<file path="config.mk">
export PLATFORM = asap7
export DESIGN_NAME = sel_mux_pipe
export DESIGN_NICKNAME = d
export VERILOG_FILES = /design/src/rtl/sel_mux_pipe.sv
export SDC_FILE = /design/constraint.sdc
export NUM_CORES = 1
export LEC_CHECK = 0
export ABC_AREA = 1
export BUFFER_PORTS_ARGS = -buffer_cell BUFx2_ASAP7_75t_R
export CORE_MARGIN = 1
export CORE_UTILIZATION = 41
export CORNER = BC
export CTS_BUF_LIST = BUFx8_ASAP7_75t_R
export DETAILED_ROUTE_END_ITERATION = 7
export GPL_TIMING_DRIVEN = 0
export PLACE_DENSITY = 0.64
export SYNTH_ARGS = -nofsm -noshare
export SYNTH_HDL_FRONTEND = slang
export SYNTH_SLANG_ARGS = --single-unit
</file>
<file path="constraint.sdc">
# times in ps, capacitances in fF
create_clock -name clk -period 530 [get_ports clk]
set_clock_uncertainty 5 [all_clocks]
set_input_delay 53 -clock clk [delete_from_list [all_inputs] [get_ports clk]]
set_output_delay 53 -clock clk [all_outputs]
set_load 5 [all_outputs]
</file>
<file path="src/rtl/sel_mux_pipe.sv">
`default_nettype none
// ============================================================================
// Module      : sel_mux_pipe
// Description : Selects one of NumIn data inputs by Sel and buffers the
//               result in a 2-entry skid buffer with valid/ready handshakes.
//               Out-of-range selects yield zero data and set sel_err.
// Revision    : 1.0 - initial release
// ============================================================================
module sel_mux_pipe #(
  parameter int DataBit = 32,
  parameter int NumIn   = 8,
  parameter int SelBit  = 3
) (
  input  logic                     clk,
  input  logic                     reset,
  input  logic [NumIn*DataBit-1:0] In,
  input  logic [SelBit-1:0]        Sel,
  input  logic                     in_valid,
  output logic                     in_ready,
  input  logic                     flush,
  output logic [DataBit-1:0]       Out,
  output logic                     sel_err,
  output logic                     out_valid,
  input  logic                     out_ready
);

  localparam logic [1:0] EMPTY = 2'd0;
  localparam logic [1:0] ONE   = 2'd1;
  localparam logic [1:0] TWO   = 2'd2;

  logic [1:0]         state;
  logic [1:0]         state_nxt;
  logic [DataBit-1:0] main_data;
  logic               main_err;
  logic [DataBit-1:0] skid_data;
  logic               skid_err;
  logic [DataBit-1:0] beat_data;
  logic               beat_err;
  logic               accept;
  logic               pop;

  assign accept = in_valid && in_ready;
  assign pop    = out_valid && out_ready;

  // Input select: an unmatched Sel leaves data at zero and flags an error
  always_comb begin
    beat_data = '0;
    beat_err  = 1'b1;
    for (int k = 0; k < NumIn; k++) begin
      if (Sel == SelBit'(k)) begin
        beat_data = In[k*DataBit +: DataBit];
        beat_err  = 1'b0;
      end
    end
  end

  // Occupancy state register; flush empties the buffer like reset does
  always_ff @(posedge clk) begin
    if (reset || flush) begin
      state <= EMPTY;
    end else begin
      state <= state_nxt;
    end
  end

  // Occupancy transitions from accept/pop
  always_comb begin
    state_nxt = state;
    case (state)
      EMPTY:   if (accept) state_nxt = ONE;
      ONE: begin
        if (accept && !pop)      state_nxt = TWO;
        else if (pop && !accept) state_nxt = EMPTY;
        else                     state_nxt = ONE;
      end
      TWO:     if (pop) state_nxt = ONE;
      default: state_nxt = EMPTY;
    endcase
  end

  // Main/skid data registers; cleared on reset and flush so Out reads 0
  always_ff @(posedge clk) begin
    if (reset || flush) begin
      main_data <= '0;
      main_err  <= 1'b0;
      skid_data <= '0;
      skid_err  <= 1'b0;
    end else begin
      case (state)
        EMPTY: begin
          if (accept) begin
            main_data <= beat_data;
            main_err  <= beat_err;
          end
        end
        ONE: begin
          if (accept && pop) begin
            main_data <= beat_data;
            main_err  <= beat_err;
          end else if (accept) begin
            skid_data <= beat_data;
            skid_err  <= beat_err;
          end
        end
        TWO: begin
          if (pop) begin
            main_data <= skid_data;
            main_err  <= skid_err;
          end
        end
        default: begin
          main_data <= '0;
          main_err  <= 1'b0;
        end
      endcase
    end
  end

  // Handshake and data outputs come from registered state only (plus reset)
  always_comb begin
    out_valid = (state == ONE) || (state == TWO);
    in_ready  = !reset && (state != TWO);
    Out       = main_data;
    sel_err   = main_err;
  end

endmodule
`default_nettype wire

</file>
==> metrics.txt <==
routed length per instance=a little under 2 um; initial core utilization=0.414; vias in the first global route=9,204; cell leakage power=roughly 0.08 uW; relative slew slack=0.792; Yosys cell types=25; Power Dens Cells=roughly 4200 mW/mm^2; H-tree depth=3; Synth Area per Inst=roughly 0.10 um^2; largest family of logic cells by synthesized area=simple AND/OR/NAND/NOR gates; slowest CP cell=DFFHQNx1; dpl cell area=approximately 140 um^2; total core area=282 um^2; Least-Margin Pin Slew=about 67 ps; series of cell instances along the critical path=INVx1, NAND2x1, NAND2x1, BUFx2; first-iteration detailed-routing DRC count=60; # hold bufs at CTS=0; Startpoint Class=register; clock slew seen by the registers of the worst setup and hold paths=11 ps; highest ir drop seen on vdd=1.45 mV; standard-cell row count=62; post-route design area=144 um^2; combined area of all synthesized cells=roughly 120 um^2; leading cell type in the layout, fill and taps excluded=INVx1; dominant delay contributor by cell family on the critical path=flip-flops; unrepaired setup endpoints after global routing=no; ports placed on the boundary=299; maximum operating frequency=between 4000 and 5000 MHz; hold violation total from the final report=0; gpl congestion=0.577; final worst path period share=0.418; Period minus WS final=approximately 220 ps; Die X-Extent=18.9 um; Worst Setup Path Type=register to output port; vias after detailed routing=about 9,400; maximum fanout along the worst path=4; total of buffers placed on input and output ports=about 290; Maximum Capacitance Violations=0; worst skew pair latency=40 ps; Inserted Clock Buffers=9; crit-path max cell delay=between 40 and 50 ps; Synth Net Count=between 1,000 and 1,500; Die ar.=~360 um^2; Crit path required time=472 ps; CP dominant cell by count=NAND2x1; Gate Count Post-Synth=1,162; Seq cells post-synth=66; fraction of final layout cells with drive strength greater than 1=0.288; Final nets=1,730; Total Negative Setup Slacks=0 ps; total overflow reported by the global router=0; leading area contributor after synthesis=NOR2x1; DR pass1 iterations=3; post-layout total power=607 uW; Final Max Slew Viols=0; average vias per placed instance=5.91; cts repair resizes=0; final HPWL from detailed placement=2620 um; number of design rule violations left after detail routing=0; classification of the worst-slack hold path=input pin to register; dominant cells by area after synthesis=NOR2x1 (22%), NOR3x1 (18%), DFFHQNx1 (16%); Filler Cells Inserted=1,728; final antenna-violating net count=0; share of synthesized cell area in and, or, nand and nor gates=0.458; most used cells in the layout excluding fill and tap cells=INVx1 (324), BUFx2 (316), NOR2x1 (290); number of warnings issued by yosys=1; Area Overhead vs Synth=23.3%; die extent in y=18.9 um; Clock Root Buffer=BUFx8; total length of routed wires=3080 um; CTS tree=built; clock sink total=between 60 and 70; Arr. time, crit path=around 160 ps; adder and majority gate portion of the synthesized area=0; final antenna diode count=0; share of the yosys chip area belonging to registers=0.165; number of endpoints failing setup at the final stage=0; complex-gate fraction of the synthesized area=0.196; all-layer global routing usage=0.104; outcome=completed; number of buffers between clock root and the deepest sink=2; element type at the critical path end=output port; first-pass GRT wire length=4670 um; Post-CTS Setup Bufs=0; share of Yosys cell area claimed by the top area cell type=0.217; post-synthesis share of cell area spent on xor and xnor gates=0; crit path buf inv count=2; maximum number of pins on one net before global-route repair=11
## metrics by stage
stage	std cells	hold WS (ps)	worst slack, ps	util
after floorplan	1162	40.5	332	-
after global placement	1579	40.4	314	0.503
after detailed placement	1579	41.0	315	0.503
after CTS	1594	37.6	307	0.511
after global routing	1594	39.4	303	0.511
final	1594	38.6	309	0.511
## path summary, 6_finish.rpt
check                  from            end  slack, ps  cells past startpoint
setup / recovery   state[0]      out_valid        309                      4
setup reg to reg   state[0]  skid_data[24]        324                      6
hold reg to reg      Out[7]         Out[7]         41                      3
hold / removal    out_ready       state[1]         39                      3
## worst reg2reg max path: cells and delay by family (launching register included)
| kind | cells | stage delay [ps] |
|---|---|---|
| buffers and inverters | 3 | 79 |
| AOI/OAI and AO/OA | 2 | 27 |
| and+or+nand+nor | 1 | 36 |
| DFF | 1 | 49 |
## cell usage after synthesis
library cell and instances:
AND2x2 1, BUFx6f 10, BUFx3 25, OAI21x1 98, NAND2x2 5, BUFx4 1
DFFHQNx1 66, BUFx4f 9, AOI21x1 69, NOR2x2 2, INVx6 1, TIELOx1 1
NOR3x1 128, NAND3x1 1, OA21x2 33, NAND2x1 68, NOR2x1 290, INVx3 2
BUFx5 2, INVx2 1, AND5x1 1, NAND3x2 1, BUFx2 23, INVx1 323
AO21x1 1
## per-layer routing
layer  track usage  vias to the layer above  share of wire  routed length [um]
M4          0.0335                      177          0.088                 271
M6               0                        0              0                   0
M3           0.192                      535           0.43                1310
M1               -                     4030              -                   -
M7               0                        -              0                   0
M2           0.238                     4676           0.41                1270
M5          0.0488                        0          0.072                 223
## where the power goes
part | switching (uW) | internal, uW
registers | 1.26 | 193
clock network | 71.7 | 104
logic | 141 | 95.5
## cells by family (layout without fill, tap and decap cells)
family | after synthesis | in the layout
AOI/OAI and AO/OA | 201 | 201
DFF | 66 | 66
and+or+nand+nor | 497 | 497
other | 1 | 1
buffers and inverters | 397 | 705
## layout make-up
| cell class | count | area (um^2) | area share |
|---|---|---|---|
| tie cells | 1 | 0.0437 | 0.000303 |
| clock inverters | 3 | 0.175 | 0.00121 |
| clock buffers | 12 | 2.10 | 0.0146 |
| repair buffers | 293 | 21.4 | 0.148 |
| inverters | 327 | 14.4 | 0.100 |
| flip-flops and latches | 66 | 19.2 | 0.134 |
| multi-input cells | 698 | 76.5 | 0.530 |
| plain buffers | 70 | 6.71 | 0.0465 |
| well taps | 124 | 3.62 | 0.0251 |
## registers in the layout, summed over array words and instances, names as in the netlist
signal and cells:
Out 32, skid_data 32, state 2
No activity file was read; power rests on OpenSTA's default activity.
